<file path="src/rtl/is_pkg_uart_controller.sv">
// Shared UART frame layout and types for the RX/TX datapath.
package is_pkg_uart_controller;

    localparam int UART_FRAME_W  = 10;
    localparam int FRM_START_BIT = 0;
    localparam int FRM_DATA_LSB  = 1;
    localparam int FRM_DATA_MSB  = 8;
    localparam int FRM_STOP_BIT  = 9;

    typedef logic [UART_FRAME_W-1:0]              uart_frame_t;
    typedef logic [FRM_DATA_MSB-FRM_DATA_LSB:0]   uart_byte_t;

    // A frame is good when the start bit is low and the stop bit is high.
    function automatic logic frame_ok(input uart_frame_t f);
        return !f[FRM_START_BIT] && f[FRM_STOP_BIT];
    endfunction

    // Payload byte with start/stop stripped, LSB-first order preserved.
    function automatic uart_byte_t frame_data(input uart_frame_t f);
        return f[FRM_DATA_MSB:FRM_DATA_LSB];
    endfunction

endpackage

</file>
<file path="src/rtl/is_uart_fifo.sv">
// First-word-fall-through byte FIFO: storage, wrapping pointers, occupancy.
// A push into a full FIFO is accepted only when a pop frees a slot in the
// same cycle; otherwise it is discarded and flagged on drop.
module is_uart_fifo
    import is_pkg_uart_controller::*;
#(
    parameter int DEPTH = 16
) (
    input  logic                     clk,
    input  logic                     rst,
    input  logic                     push,
    input  uart_byte_t               push_data,
    input  logic                     pop,
    output logic                     valid,
    output uart_byte_t               data,
    output logic [$clog2(DEPTH):0]   count,
    output logic                     drop
);

    localparam int AW = $clog2(DEPTH);
    localparam int CW = AW + 1;

    uart_byte_t           mem [DEPTH];
    logic [AW-1:0]        wp;
    logic [AW-1:0]        rp;
    logic [CW-1:0]        cnt;
    logic                 empty;
    logic                 full;
    logic                 do_push;
    logic                 do_pop;

    assign empty   = (cnt == '0);
    assign full    = (cnt == CW'(DEPTH));
    assign do_pop  = pop && !empty;
    assign do_push = push && (!full || do_pop);
    assign drop    = push && full && !do_pop;

    // Outputs come only from registered state, so there is no input-to-output path.
    assign valid = !empty;
    assign data  = empty ? '0 : mem[rp];
    assign count = cnt;

    // Storage write; contents need no reset.
    always_ff @(posedge clk) begin
        if (do_push)
            mem[wp] <= push_data;
    end

    // Pointers wrap naturally at DEPTH (power of two); occupancy tracked separately.
    always_ff @(posedge clk or posedge rst) begin
        if (rst) begin
            wp  <= '0;
            rp  <= '0;
            cnt <= '0;
        end else begin
            if (do_push)
                wp <= wp + AW'(1);
            if (do_pop)
                rp <= rp + AW'(1);
            case ({do_push, do_pop})
                2'b10:   cnt <= cnt + CW'(1);
                2'b01:   cnt <= cnt - CW'(1);
                default: cnt <= cnt;
            endcase
        end
    end

endmodule

</file>
<file path="src/rtl/is_uart_rx_buf.sv">
// Receive buffer between the RX FSM and the TX FSM (echo path): checks
// frames, queues payload bytes, and keeps error/drop statistics.
module is_uart_rx_buf
    import is_pkg_uart_controller::*;
#(
    parameter int DEPTH = 16,
    parameter int CNT_W = 8
) (
    input  logic                    clk_i,
    input  logic                    rst_i,
    input  logic                    rx_data_en_i,
    input  uart_frame_t             rx_data_t_i,
    output logic                    tx_rdy_t_o,
    output uart_byte_t              tx_data_t_o,
    input  logic                    tx_rdy_r_i,
    input  logic                    clr_i,
    output logic [$clog2(DEPTH):0]  fifo_cnt_o,
    output logic [CNT_W-1:0]        frame_err_cnt_o,
    output logic [CNT_W-1:0]        drop_cnt_o,
    output logic                    ovf_o
);

    logic frame_good;
    logic frame_bad;
    logic drop;

    assign frame_good = rx_data_en_i &&  frame_ok(rx_data_t_i);
    assign frame_bad  = rx_data_en_i && !frame_ok(rx_data_t_i);

    // The FIFO ignores pop while empty, so ready can be passed straight through.
    is_uart_fifo #(.DEPTH(DEPTH)) u_fifo (
        .clk       (clk_i),
        .rst       (rst_i),
        .push      (frame_good),
        .push_data (frame_data(rx_data_t_i)),
        .pop       (tx_rdy_r_i),
        .valid     (tx_rdy_t_o),
        .data      (tx_data_t_o),
        .count     (fifo_cnt_o),
        .drop      (drop)
    );

    // Saturating statistics and sticky overflow; clear beats a same-cycle increment.
    always_ff @(posedge clk_i or posedge rst_i) begin
        if (rst_i) begin
            frame_err_cnt_o <= '0;
            drop_cnt_o      <= '0;
            ovf_o           <= 1'b0;
        end else if (clr_i) begin
            frame_err_cnt_o <= '0;
            drop_cnt_o      <= '0;
            ovf_o           <= 1'b0;
        end else begin
            if (frame_bad && (frame_err_cnt_o != '1))
                frame_err_cnt_o <= frame_err_cnt_o + CNT_W'(1);
            if (drop && (drop_cnt_o != '1))
                drop_cnt_o <= drop_cnt_o + CNT_W'(1);
            if (drop)
                ovf_o <= 1'b1;
        end
    end

endmodule

</file>
<file path="config.mk">
export PLATFORM = ihp-sg13g2
export DESIGN_NAME = is_uart_rx_buf
export DESIGN_NICKNAME = d
export VERILOG_FILES = /design/src/rtl/is_pkg_uart_controller.sv /design/src/rtl/is_uart_fifo.sv /design/src/rtl/is_uart_rx_buf.sv
export SDC_FILE = /design/constraint.sdc
export NUM_CORES = 1
export LEC_CHECK = 0
export BUFFER_PORTS_ARGS = -buffer_cell sg13g2_buf_2
export CAP_MARGIN = 20
export CORE_MARGIN = 20
export CORE_UTILIZATION = 50
export DETAILED_ROUTE_END_ITERATION = 10
export PLACE_DENSITY = 0.71
export SYNTH_ARGS = -nofsm -noshare
export SYNTH_HDL_FRONTEND = slang
export SYNTH_HIERARCHICAL = 1
export SYNTH_SLANG_ARGS = --single-unit
</file>
<file path="constraint.sdc">
create_clock -name clk_i -period 3.2 [get_ports clk_i]
set_input_delay 0.64 -clock clk_i [delete_from_list [all_inputs] [get_ports clk_i]]
set_output_delay 0.64 -clock clk_i [all_outputs]
set_load 0.005 [all_outputs]
</file>
==> summary.md, run 1 <==
| Metric | Value |
|---|---|
| Vias | 4828 |
| Drt first pass iters | 4 |
| Die span in y | 207 µm |
| Largest clock skew in the final design | 4.67 ps |
| Number of CTS-inserted buffers | 49 |
| DRC | 0 |
| Cells after Synth | 576 |
| Reported max-cap violation count | 0 |
| Setup repair after global routing missed its margin | false |
| Area Growth Syn to Fin | 17.9% |
| Antenna Cells | 0 |
| Total length of routed wires | 23200 µm |
| CP Class | reg -> out |
| Worst slew pin tran | 704 ps |
| Wire length of the first global-routing pass | 36300 µm |
| Leading cell type in the layout, fill and taps excluded | dfrbpq_1 |
| Share of the cycle needed by the critical path after routing | 80.3% |
| Number of nets at the end of the flow | 800 |
| Number of distinct library cell variants in the gate-level netlist after synthesis | 39 |
| Initial antenna violation count | 0 |
| Antenna violation net count after detailed routing | 0 |
| Average wire per cell in the routed design | 29.6 µm |
| Post-detailed-route via-to-cell ratio | 6.15 |
| Global placement routability congestion | 0.508 |
| Worst setup EP type | output port |
| Design Power | 0.00735 W |
| Maximum level of the CTS H-tree | 5 |
| Count of routing violations after the opening detailed-route iteration | 188 |
| Required time of the critical path | 2560 ps |
| # setup viols final | 0 |
| Endpoint arrival time on the critical path | 1930 ps |
| Setup total negative slack | 0 ps |
| Status | finished, violations left |
| Total routing resource utilization after global routing | 7.53% |
| Critical path peak fanout | 8 |
| Vias in the first global route | 5295 |
| Violations in the final reports | max-fanout violations |
| Final max-slew violation count | 0 |
| Hold-fix buffers, CTS | 0 |
| N_taps | 0 |
| Boundary Pins | 46 |
| Setup crit start kind | flip-flop |
| Final critical delay including setup and external delays | 2570 ps |
| Final Hold Violating Endpoints | 0 |
| Total global routing overflow | 0 |
| Critical path startpoint | u_fifo/rp[1] |
| Static leakage | 785 nW |
| Post-CTS Setup Inserts | 0 |
| Kind of path behind the tightest hold check | reg -> reg |
| Share of cells above drive strength 1 | 14.8% |
| Cell area after synthesis | 14000 µm² |
| Largest net degree at the start of global routing | 17 |
| Clock transition at the registers of the reported paths | 20 ps |
| Starting utilization of the core area | 51.5% |
| Detailed-placement wirelength estimate | 16500 µm |
| Die footprint | 42900 µm² |
| X dimension of the die | 207 µm |
| Reg2Reg Launch Point | u_fifo/count[0] |
| Portion of the post-synthesis area used by sequential elements | 55.4% |
| Clock root buffer | buf_8 |
| Core region area | 27200 µm² |
| Number of standard-cell rows in the floorplan | 43 |
| Clock Sink Count | 158 |
| Power density normalized to cell area | 446 nW/µm² |
| Headroom to the max-slew limit | 71.9% |
| Maximum buffer depth of the clock tree | 3 |
| Resized Gates After CTS | 0 |
| Start point of the worst hold path | ovf_o |
| Clock insertion delay at the later pin of the skew report | 380 ps |
| Number of max-fanout violations in the final report | 1 |
| Post-synthesis area per instance | 24.3 µm² |
| TritonCTS clock tree | done |
| Maximum clock frequency | 389 MHz |
| Largest voltage drop on the vdd net | 5120 µV |
| Total of buffers placed on input and output ports | 45 |
| Commonest non-fill, non-tap cells in the layout | dfrbpq_1, mux2_1, tiehi |
| Count of state elements after synthesis | 158 |
| Ys Warns | 4 |
where the power goes:
group | internal, W | switching (W)
Sequential | 0.00342 | 0.000245
Clock | 0.00148 | 0.000654
Combinational | 0.000965 | 0.000577
Total | 0.00587 | 0.00148
kinds of logic after synthesis:
| kind of cell | Yosys count | synth area share [%] |
|---|---|---|
| AOI/OAI and AO/OA | 56 | 3.84 |
| xor gates and xnor gates | 10 | 1.04 |
| buffers and inverters | 70 | 5.19 |
| DFF | 158 | 55.4 |
| muxes | 171 | 26.9 |
| other | 1 | 0.0519 |
| and+or+nand+nor | 110 | 7.64 |
metrics by stage:
step | util (%) | setup WS, ps | hold WS [ps] | cell area (µm²) | cells
floorplan | - | 1250 | 287 | 14900 | 703
global placement | 55.1 | 722 | 294 | 15000 | 734
detailed placement | 55.1 | 616 | 300 | 15000 | 734
CTS | 60.7 | 581 | 307 | 16500 | 785
global route | 60.7 | 481 | 321 | 16500 | 785
finish | 60.7 | 631 | 303 | 16500 | 785
flip-flops by register name (all words and copies together) (netlist names):
register	count
frame_err_cnt_o	8
drop_cnt_o	8
ovf_o	1
u_fifo/count	5
u_fifo/mem	128
u_fifo/wp	4
u_fifo/rp	4
critical path: stages (launching register included):
cell      delay, ps
dfrbpq_1        370
buf_2           230
buf_1           240
mux4_1          290
mux2_1          120
o21ai_1         150
a21oi_1          70
buf_2           100
synth_stat cells (all sizes together):
cell	instances	area, µm²
dfrbpq	158	7740
mux2	139	2540
buf	57	655
mux4	32	1220
o21ai	27	245
a21oi	23	214
nor2	18	131
nand2b	15	147
nand3	14	127
inv	13	70.8
nand2	13	94.3
nor3	12	131
nor2b	10	90.7
and4	7	103
xnor2	7	102
and2	6	56.2
nand4	6	65.3
a21o	4	52.6
xor2	3	43.5
and3	2	25.4
nand3b	2	25.4
nor4	2	32.7
a221oi	1	14.5
a22oi	1	10.8
or2	1	9.07
or3	1	14.5
or4	1	16.3
tiehi	1	7.26
worst paths after layout:
path / to / slack [ps] / cells past startpoint
max: tx_data_t_o[2] / 630 / 7
min in group asynchronous: drop_cnt_o[0] / 520 / 2
max reg2reg: drop_cnt_o[5] / 1280 / 8
min: ovf_o / 300 / 2
max in group asynchronous: u_fifo/wp[0] / 2310 / 3
min reg2reg: ovf_o / 300 / 2
metal layers:
layer | wire length (µm) | part of all wire [%] | track usage [%] | up-vias
Metal1 | - | - | - | 2520
Metal2 | 12600 | 54 | 18.8 | 2244
Metal3 | 10300 | 44 | 12.0 | 62
Metal4 | 317 | 1.4 | 0 | 2
Metal5 | 6 | 0.026 | 0 | -
area by class of cell:
class | instances | area [µm²]
clock buffer | 49 | 1500
clock inverter | 2 | 10.9
fill | 1299 | 10700
inverter | 13 | 70.8
multi-input combinational | 347 | 5510
sequential | 158 | 7740
tie | 128 | 929
timing repair buffer | 88 | 724
No activity file was read; power rests on OpenSTA's default activity.
==> run 2: changes to the inputs <==
PLACE_DENSITY = 0.74   (was 0.71)
clock period = 2.2 ns   (was 3.2 ns; I/O delays follow)
==> summary.md, run 2 (synthesis gave the netlist of run 1 again) <==
| Metric | Value |
|---|---|
| DRC | 0 (unchanged) |
| Worst path slowest cell | mux4_1 |
| Static leakage | 776 nW (-1.1%) |
| Depth of the worst register-to-register path | 8 (unchanged) |
| Number of fill cells | 1284 (-1.2%) |
| Start point of the worst hold path | clr_i |
| Largest net degree at the start of global routing | 17 (unchanged) |
| Total routing resource utilization after global routing | 7.49% (-0.039 points) |
| Headroom to the max-slew limit | 86.2% (+14 points) |
| Share of cells above drive strength 1 | 14.5% (-0.24 points) |
| Starting utilization of the core area | 51.5% (unchanged) |
| Drt first pass iters | 4 (unchanged) |
| Endpoint arrival time on the critical path | 1630 ps (-300 ps) |
| Post-placement cell area | 15100 µm² (+1.0%) |
| Vias | 4881 (+1.1%) |
| Initial antenna violation count | 0 (unchanged) |
| Final critical delay including setup and external delays | 2070 ps |
| Registers with the most flip-flops | u_fifo/mem (128), drop_cnt_o (8), frame_err_cnt_o (8) |
| Hold-fix buffers, CTS | 0 (unchanged) |
| Wire length of the first global-routing pass | 36600 µm (+0.85%) |
| X dimension of the die | 207 µm (unchanged) |
| Die footprint | 42900 µm² (unchanged) |
| Detailed-placement wirelength estimate | 16800 µm (+1.7%) |
| Required time of the critical path | 1760 ps (-800 ps) |
| Critical path's largest stage delay | 320 ps (-50 ps) |
| Worst slew pin tran | 347 ps (-357 ps) |
| Final Hold Violating Endpoints | 0 (unchanged) |
| Final cell count without fillers | 805 (+2.5%) |
| RR Endpoint | drop_cnt_o[5] |
| Family of cells with the greatest summed delay on the critical path | multiplexers |
| Average wire per cell in the routed design | 28.9 µm (-2.4%) |
| Clock transition at the registers of the reported paths | 20 ps (about the same) |
| Largest voltage drop on the vdd net | 6730 µV (+31%) |
| Multi-input gate area | 5510 µm² (unchanged) |
| Post-detailed-route via-to-cell ratio | 6.06 (-1.4%) |
| Reg2Reg Launch Point | u_fifo/count[1] |
| Cells along the critical path | buf_1, mux4_1, mux2_1, o21ai_1, a21oi_1, buf_2 |
| Die span in y | 207 µm (unchanged) |
| Largest clock skew in the final design | 5.43 ps (+0.767 ps) |
| Final max-slew violation count | 0 (unchanged) |
| Total length of routed wires | 23200 µm (about the same) |
| Reported max-cap violation count | 0 (unchanged) |
| Antenna Cells | 0 (unchanged) |
| Dpl cells | 754 (+2.7%) |
| Final cell area excluding filler cells | 16600 µm² (+0.96%) |
| Total of buffers placed on input and output ports | 45 (unchanged) |
| Design Power | 0.0107 W (+46%) |
| Power density normalized to cell area | 643 nW/µm² (+44%) |
| Leading cell type in the layout, fill and taps excluded | dfrbpq_1 |
| Sum of buffers and inverters on the critical path | 2 (-1) |
| Antenna violation net count after detailed routing | 0 (unchanged) |
| Boundary Pins | 46 (unchanged) |
| Number of CTS-inserted buffers | 49 (unchanged) |
| Instance count along the most critical hold path | 2 (unchanged) |
| Share of the cycle needed by the critical path after routing | 93.9% |
| Total global routing overflow | 0 (unchanged) |
| Setup total negative slack | 0 ps (unchanged) |
| Area Growth Syn to Fin | 19.1% |
| Core region area | 27200 µm² (unchanged) |
| Setup crit start kind | flip-flop |
| Register-to-register setup slack | 440 ps (-840 ps) |
| Number of standard-cell rows in the floorplan | 43 (unchanged) |
| Hold EP | drop_cnt_o[6] |
| Worst setup EP type | output port |
| Global placement routability congestion | 0.485 (-4.5%) |
| Maximum level of the CTS H-tree | 5 (unchanged) |
| Clock Sink Count | 158 (unchanged) |
| Clock root buffer | buf_8 |
| Commonest non-fill, non-tap cells in the layout | dfrbpq_1, mux2_1, tiehi |
| Maximum clock frequency | 484 MHz |
| N_taps | 0 (unchanged) |
| Sequential cell area in the final layout | 7740 µm² (unchanged) |
| Vias in the first global route | 5359 (+1.2%) |
| Max FFs per register | 128 (unchanged) |
| Violations in the final reports | max-fanout violations |
| Number of max-fanout violations in the final report | 1 (unchanged) |
| # setup viols final | 0 (unchanged) |
| Count of routing violations after the opening detailed-route iteration | 183 (-2.7%) |
| Setup repair after global routing missed its margin | false |
| Kind of path behind the tightest hold check | in -> reg |
| TritonCTS clock tree | done |
| Number of nets at the end of the flow | 820 (+2.5%) |
| Maximum buffer depth of the clock tree | 3 (unchanged) |
| CP Class | reg -> out |
| Critical path peak fanout | 5 (-3) |
| Status | finished, violations left |
| Biggest register | u_fifo/mem |
| Clock insertion delay at the later pin of the skew report | 370 ps (about the same) |
==> run 2: cell count changes in the layout (fill, tap and decap cells not counted) <==
cell   previous run  this run
buf_4             0         2
buf_2            47        46
buf_1            41        60
==> run 2: stage by stage <==
stage	setup WS (ps)	hold slack (ps)	utilization (%)
2_1_floorplan	452	287	-
4_1_cts	80.8	237	61.3
3_5_place_dp	298	299	55.7
3_3_place_gp	368	303	55.7
6_report	134	254	61.3
5_1_grt	2.85	237	61.3
==> run 2: power breakdown <==
part,total [W],switching (W),internal [W]
clock,0.00310,0.000943,0.00216
combinational,0.00226,0.000837,0.00142
sequential,0.00534,0.000362,0.00498
==> run 2: how the worst max path moves through the flow <==
stage                     from                to  slack, ps  cells past startpoint
5_1_grt        u_fifo/count[1]    tx_data_t_o[4]          3                      8
4_1_cts           u_fifo/rp[1]    tx_data_t_o[7]         80                      7
3_5_place_dp    rx_data_t_i[0]     drop_cnt_o[7]        300                      9
3_3_place_gp    rx_data_t_i[0]  u_fifo/mem[4][3]        370                      8
6_report          u_fifo/rp[1]    tx_data_t_o[2]        130                      6
2_1_floorplan       tx_rdy_r_i     drop_cnt_o[6]        450                      9
==> run 2: per-layer routing <==
metal	routed length [µm]	track usage (%)
Metal2	13100	19.4
Metal3	9690	11.4
Metal4	445	0.0835
Metal5	0	0
==> run 2: final cells by class <==
class | instances | share of cell area, %
Inverter | 13 | 0.425
Tie cell | 128 | 5.58
Clock inverter | 2 | 0.0654
Clock buffer | 49 | 9.04
Multi-Input combinational cell | 347 | 33.1
Timing Repair Buffer | 108 | 5.30
Sequential cell | 158 | 46.5
==> run 2: repair_timing <==
action	CTS	global route
resized for setup	0	1
endpoints found under the setup margin	0	2
setup buffers	0	0
==> run 2: worst reg2reg max path: stages, from the launching register on <==
cell      delay (ps)
dfrbpq_1         210
buf_1            140
nor4_2           200
nand2_1          180
nor2_1           270
and4_1           260
and2_2           170
and4_1           180
nor3_2            40
==> run 3: changes to the inputs <==
ABC_AREA = 1   (was not set)
==> summary.md, run 3 <==
| Metric | Value |
|---|---|
| Final max-slew violation count | 0 (unchanged) |
| Initial antenna violation count | 0 (unchanged) |
| Vias | 6551 (+34%) |
| Post-detailed-route via-to-cell ratio | 5.77 (-4.8%) |
| Worst setup EP type | output port |
| Final Hold Violating Endpoints | 0 (unchanged) |
| Metal2 wire length | 13600 µm (+3.5%) |
| Boundary Pins | 46 (unchanged) |
| X dimension of the die | 208 µm (+0.14%) |
| Status | finished, violations left |
| Commonest non-fill, non-tap cells in the layout | nand2_1, dfrbpq_1, o21ai_1 |
| Drt first pass iters | 5 (+1) |
| Worst slew pin tran | 390 ps (+43.1 ps) |
| Final core utilization | 62.4% (+1.1 points) |
| Clock root buffer | buf_8 |
| Multiplexer share of the synthesized area | 0% (-27 points) |
| Share of cells above drive strength 1 | 12.1% (-2.5 points) |
| Fraction of synthesized cell area in xor and xnor cells | 1.35% (+0.31 points) |
| CP Class | reg -> out |
| TritonCTS clock tree | done |
| Clock transition at the registers of the reported paths | 30 ps (about the same) |
| Switching pwr | 0.00268 W (+25%) |
| Clock Sink Count | 158 (unchanged) |
| Metal3 wire length | 11900 µm (+23%) |
| Endpoint arrival time on the critical path | 1630 ps (about the same) |
| Critical path peak fanout | 8 (+3) |
| Violations in the final reports | max-fanout violations |
| Number of CTS-inserted buffers | 49 (unchanged) |
| Core region area | 27200 µm² (unchanged) |
| Metal4 track utilization from global routing | 0.219% (+0.14 points) |
| Reported max-cap violation count | 0 (unchanged) |
| Total global routing overflow | 0 (unchanged) |
| Headroom to the max-slew limit | 84.4% (-1.7 points) |
| Kind of path behind the tightest hold check | in -> reg |
| Power density normalized to cell area | 650 nW/µm² (+1.1%) |
| Largest net degree at the start of global routing | 17 (unchanged) |
| Count of routing violations after the opening detailed-route iteration | 302 (+65%) |
| Leading area contributor after synthesis | dfrbpq_1 |
| Post-synthesis area per instance | 15.9 µm² (-34%) |
| Number of standard-cell rows in the floorplan | 43 (unchanged) |
| Antenna Cells | 0 (unchanged) |
| Largest clock skew in the final design | 3.88 ps (-1.55 ps) |
| Die footprint | 43100 µm² (+0.28%) |
| Share of the cycle needed by the critical path after routing | 94.2% (+0.34 points) |
| Share of total power in combinational logic | 21.1% (about the same) |
| Number of max-fanout violations in the final report | 1 (unchanged) |
| Number of nets at the end of the flow | 1150 (+40%) |
| Maximum clock frequency | 482 MHz (-0.36%) |
| Antenna violation net count after detailed routing | 0 (unchanged) |
| Routed wire length on Metal4 | 1140 µm (+160%) |
| Most frequently used flop master after synthesis | dfrbpq_1 |
| Setup crit start kind | flip-flop |
| Maximum buffer depth of the clock tree | 3 (unchanged) |
| Final cell count without fillers | 1135 (+41%) |
| Total length of routed wires | 26600 µm (+14%) |
| Largest voltage drop on the vdd net | 13900 µV (+110%) |
| P_int | 0.00834 W (-2.6%) |
| Count of state elements after synthesis | 158 (unchanged) |
| Metal3 usage | 13.6% (+2.2 points) |
| Static leakage | 729 nW (-6.1%) |
| Ys Warns | 4 (unchanged) |
| Required time of the critical path | 1760 ps (about the same) |
| Synth cell count leaders | nand2_1, dfrbpq_1, o21ai_1 |
| Busiest grt layer | Metal2 |
| Hold WS | 281 ps (+26.6 ps) |
| Starting utilization of the core area | 51.7% (+0.18 points) |
| DRC | 0 (unchanged) |
| Vias in the first global route | 6549 (+22%) |
| Cells after Synth | 880 (+53%) |
| Portion of the post-synthesis area used by sequential elements | 55.2% (-0.19 points) |
| Cell area after synthesis | 14000 µm² (+0.35%) |
| Leading cell type in the layout, fill and taps excluded | nand2_1 |
| Proportion of power drawn by the clock network | 28.0% (-1.0 points) |
| Metal2 capacity usage during global routing | 21.1% (+1.7 points) |
| Largest family of logic cells by synthesized area | simple AND/OR/NAND/NOR gates |
| Hold-fix buffers, CTS | 0 (unchanged) |
| Total routing resource utilization after global routing | 8.51% (+1.0 points) |
| Switching power as a share of total power | 24.3% (+4.3 points) |
| Global placement routability congestion | 0.474 (-2.2%) |
| Final critical delay including setup and external delays | 2070 ps (+7.38 ps) |
| Setup total negative slack | 0 ps (unchanged) |
| Synthesized-area fraction occupied by ao, oa, aoi and oai cells | 12.2% (+8.3 points) |
| Sequential fraction of design power | 51.0% (+1.1 points) |
| Registers with the most flip-flops | u_fifo/mem (128), drop_cnt_o (8), frame_err_cnt_o (8) |
| Top cell type's share of synthesized area | 55.2% (-0.19 points) |
| Wire length of the first global-routing pass | 42100 µm (+15%) |
| Number of fill cells | 1428 (+11%) |
| Top-count cell post-synth | nand2_1 |
| Average wire per cell in the routed design | 23.4 µm (-19%) |
| Area share of and/or/nand/nor cells after synthesis | 25.6% (+18 points) |
| Biggest register | u_fifo/mem |
| Synth top area cells | dfrbpq_1, nand2_1, o21ai_1, nand3_1, nand2b_1 |
| Max FFs per register | 128 (unchanged) |
| Post-CTS Setup Inserts | 0 (unchanged) |
| N_taps | 0 (unchanged) |
| Total of buffers placed on input and output ports | 45 (unchanged) |
| Clock insertion delay at the later pin of the skew report | 370 ps (about the same) |
| Dpl cells | 1084 (+44%) |
| Detailed-placement wirelength estimate | 20300 µm (+21%) |
| # setup viols final | 0 (unchanged) |
| Number of distinct library cell variants in the gate-level netlist after synthesis | 24 (-38%) |
| Area Growth Syn to Fin | 20.8% |
| Setup repair after global routing missed its margin | false |
| Die span in y | 208 µm (+0.14%) |
| Maximum level of the CTS H-tree | 5 (unchanged) |
## run 3: changes by cell type after synthesis, sizes merged, moves of 7 or more
cell / delta
nand2: +190
mux2: -139
o21ai: +107
nand3: +85
nand2b: +51
inv: +32
mux4: -32
a21oi: +22
nor2: +13
and4: -7
nor2b: -7
## run 3: per-layer routing
layer | vias to the layer above | share of wire [%]
Metal1 | 3439 | -
Metal3 | 155 | 45
Metal5 | - | 0
Metal4 | 0 | 4.3
Metal2 | 2957 | 51
## run 3: kinds of logic (layout without fill, tap and decap cells)
| logic type | count (synthesis) | in the layout |
|---|---|---|
| compound gates | 186 | 186 |
| xor+xnor | 13 | 13 |
| buf+inv | 97 | 225 |
| flops | 158 | 158 |
| other cells | 1 | 128 |
| simple gates | 425 | 425 |
## run 3: timing repair
item                       CTS  global route
pin swaps                    0             0
setup endpoints to repair    2             7
gates resized for setup      1             6
## run 3: cell type report
class | instances | area, µm² | area share [%]
tie | 128 | 929 | 5.48
timing repair buffer | 129 | 1030 | 6.08
multi-input combinational | 624 | 5480 | 32.4
clock inverter | 2 | 10.9 | 0.0642
inverter | 45 | 247 | 1.46
sequential | 158 | 7740 | 45.7
clock buffer | 49 | 1500 | 8.87
## run 3: final timing paths
kind / start / end / slack (ps) / depth (start not counted)
max: u_fifo/rp[1] / tx_data_t_o[4] / 130 / 8
min: rx_data_t_i[4] / u_fifo/mem[9][3] / 280 / 3
max reg2reg: drop_cnt_o[0] / drop_cnt_o[2] / 770 / 7
min reg2reg: u_fifo/mem[5][2] / u_fifo/mem[5][2] / 290 / 2
max in group asynchronous: rst_i / drop_cnt_o[5] / 1470 / 3
min in group asynchronous: rst_i / u_fifo/count[3] / 400 / 2
## run 3: power groups by stage
stage                     Combinational (W)  Clock (W)  Sequential (W)
after floorplan                     0.00164          0         0.00549
after global placement              0.00222          0         0.00564
after detailed placement            0.00228          0         0.00565
after CTS                           0.00230    0.00311         0.00562
after global routing                0.00259    0.00325         0.00570
final                               0.00232    0.00308         0.00562
## run 3: stage by stage
stage          worst slack [ps]  power, W  cell area [µm²]
5_1_grt                   0.441    0.0115            16900
3_5_place_dp                386   0.00793            15400
6_report                    127    0.0110            16900
3_3_place_gp                404   0.00786            15400
4_1_cts                    26.7    0.0110            16900
2_1_floorplan               804   0.00713            15000
## run 3: critical path, stage by stage, from the launching register on
cell and delay, ps:
dfrbpq_1 170, inv_1 130, buf_1 190, buf_1 190
nand3_1 200, nand3_1 100, nand3_1 80, a21oi_1 90
buf_2 100
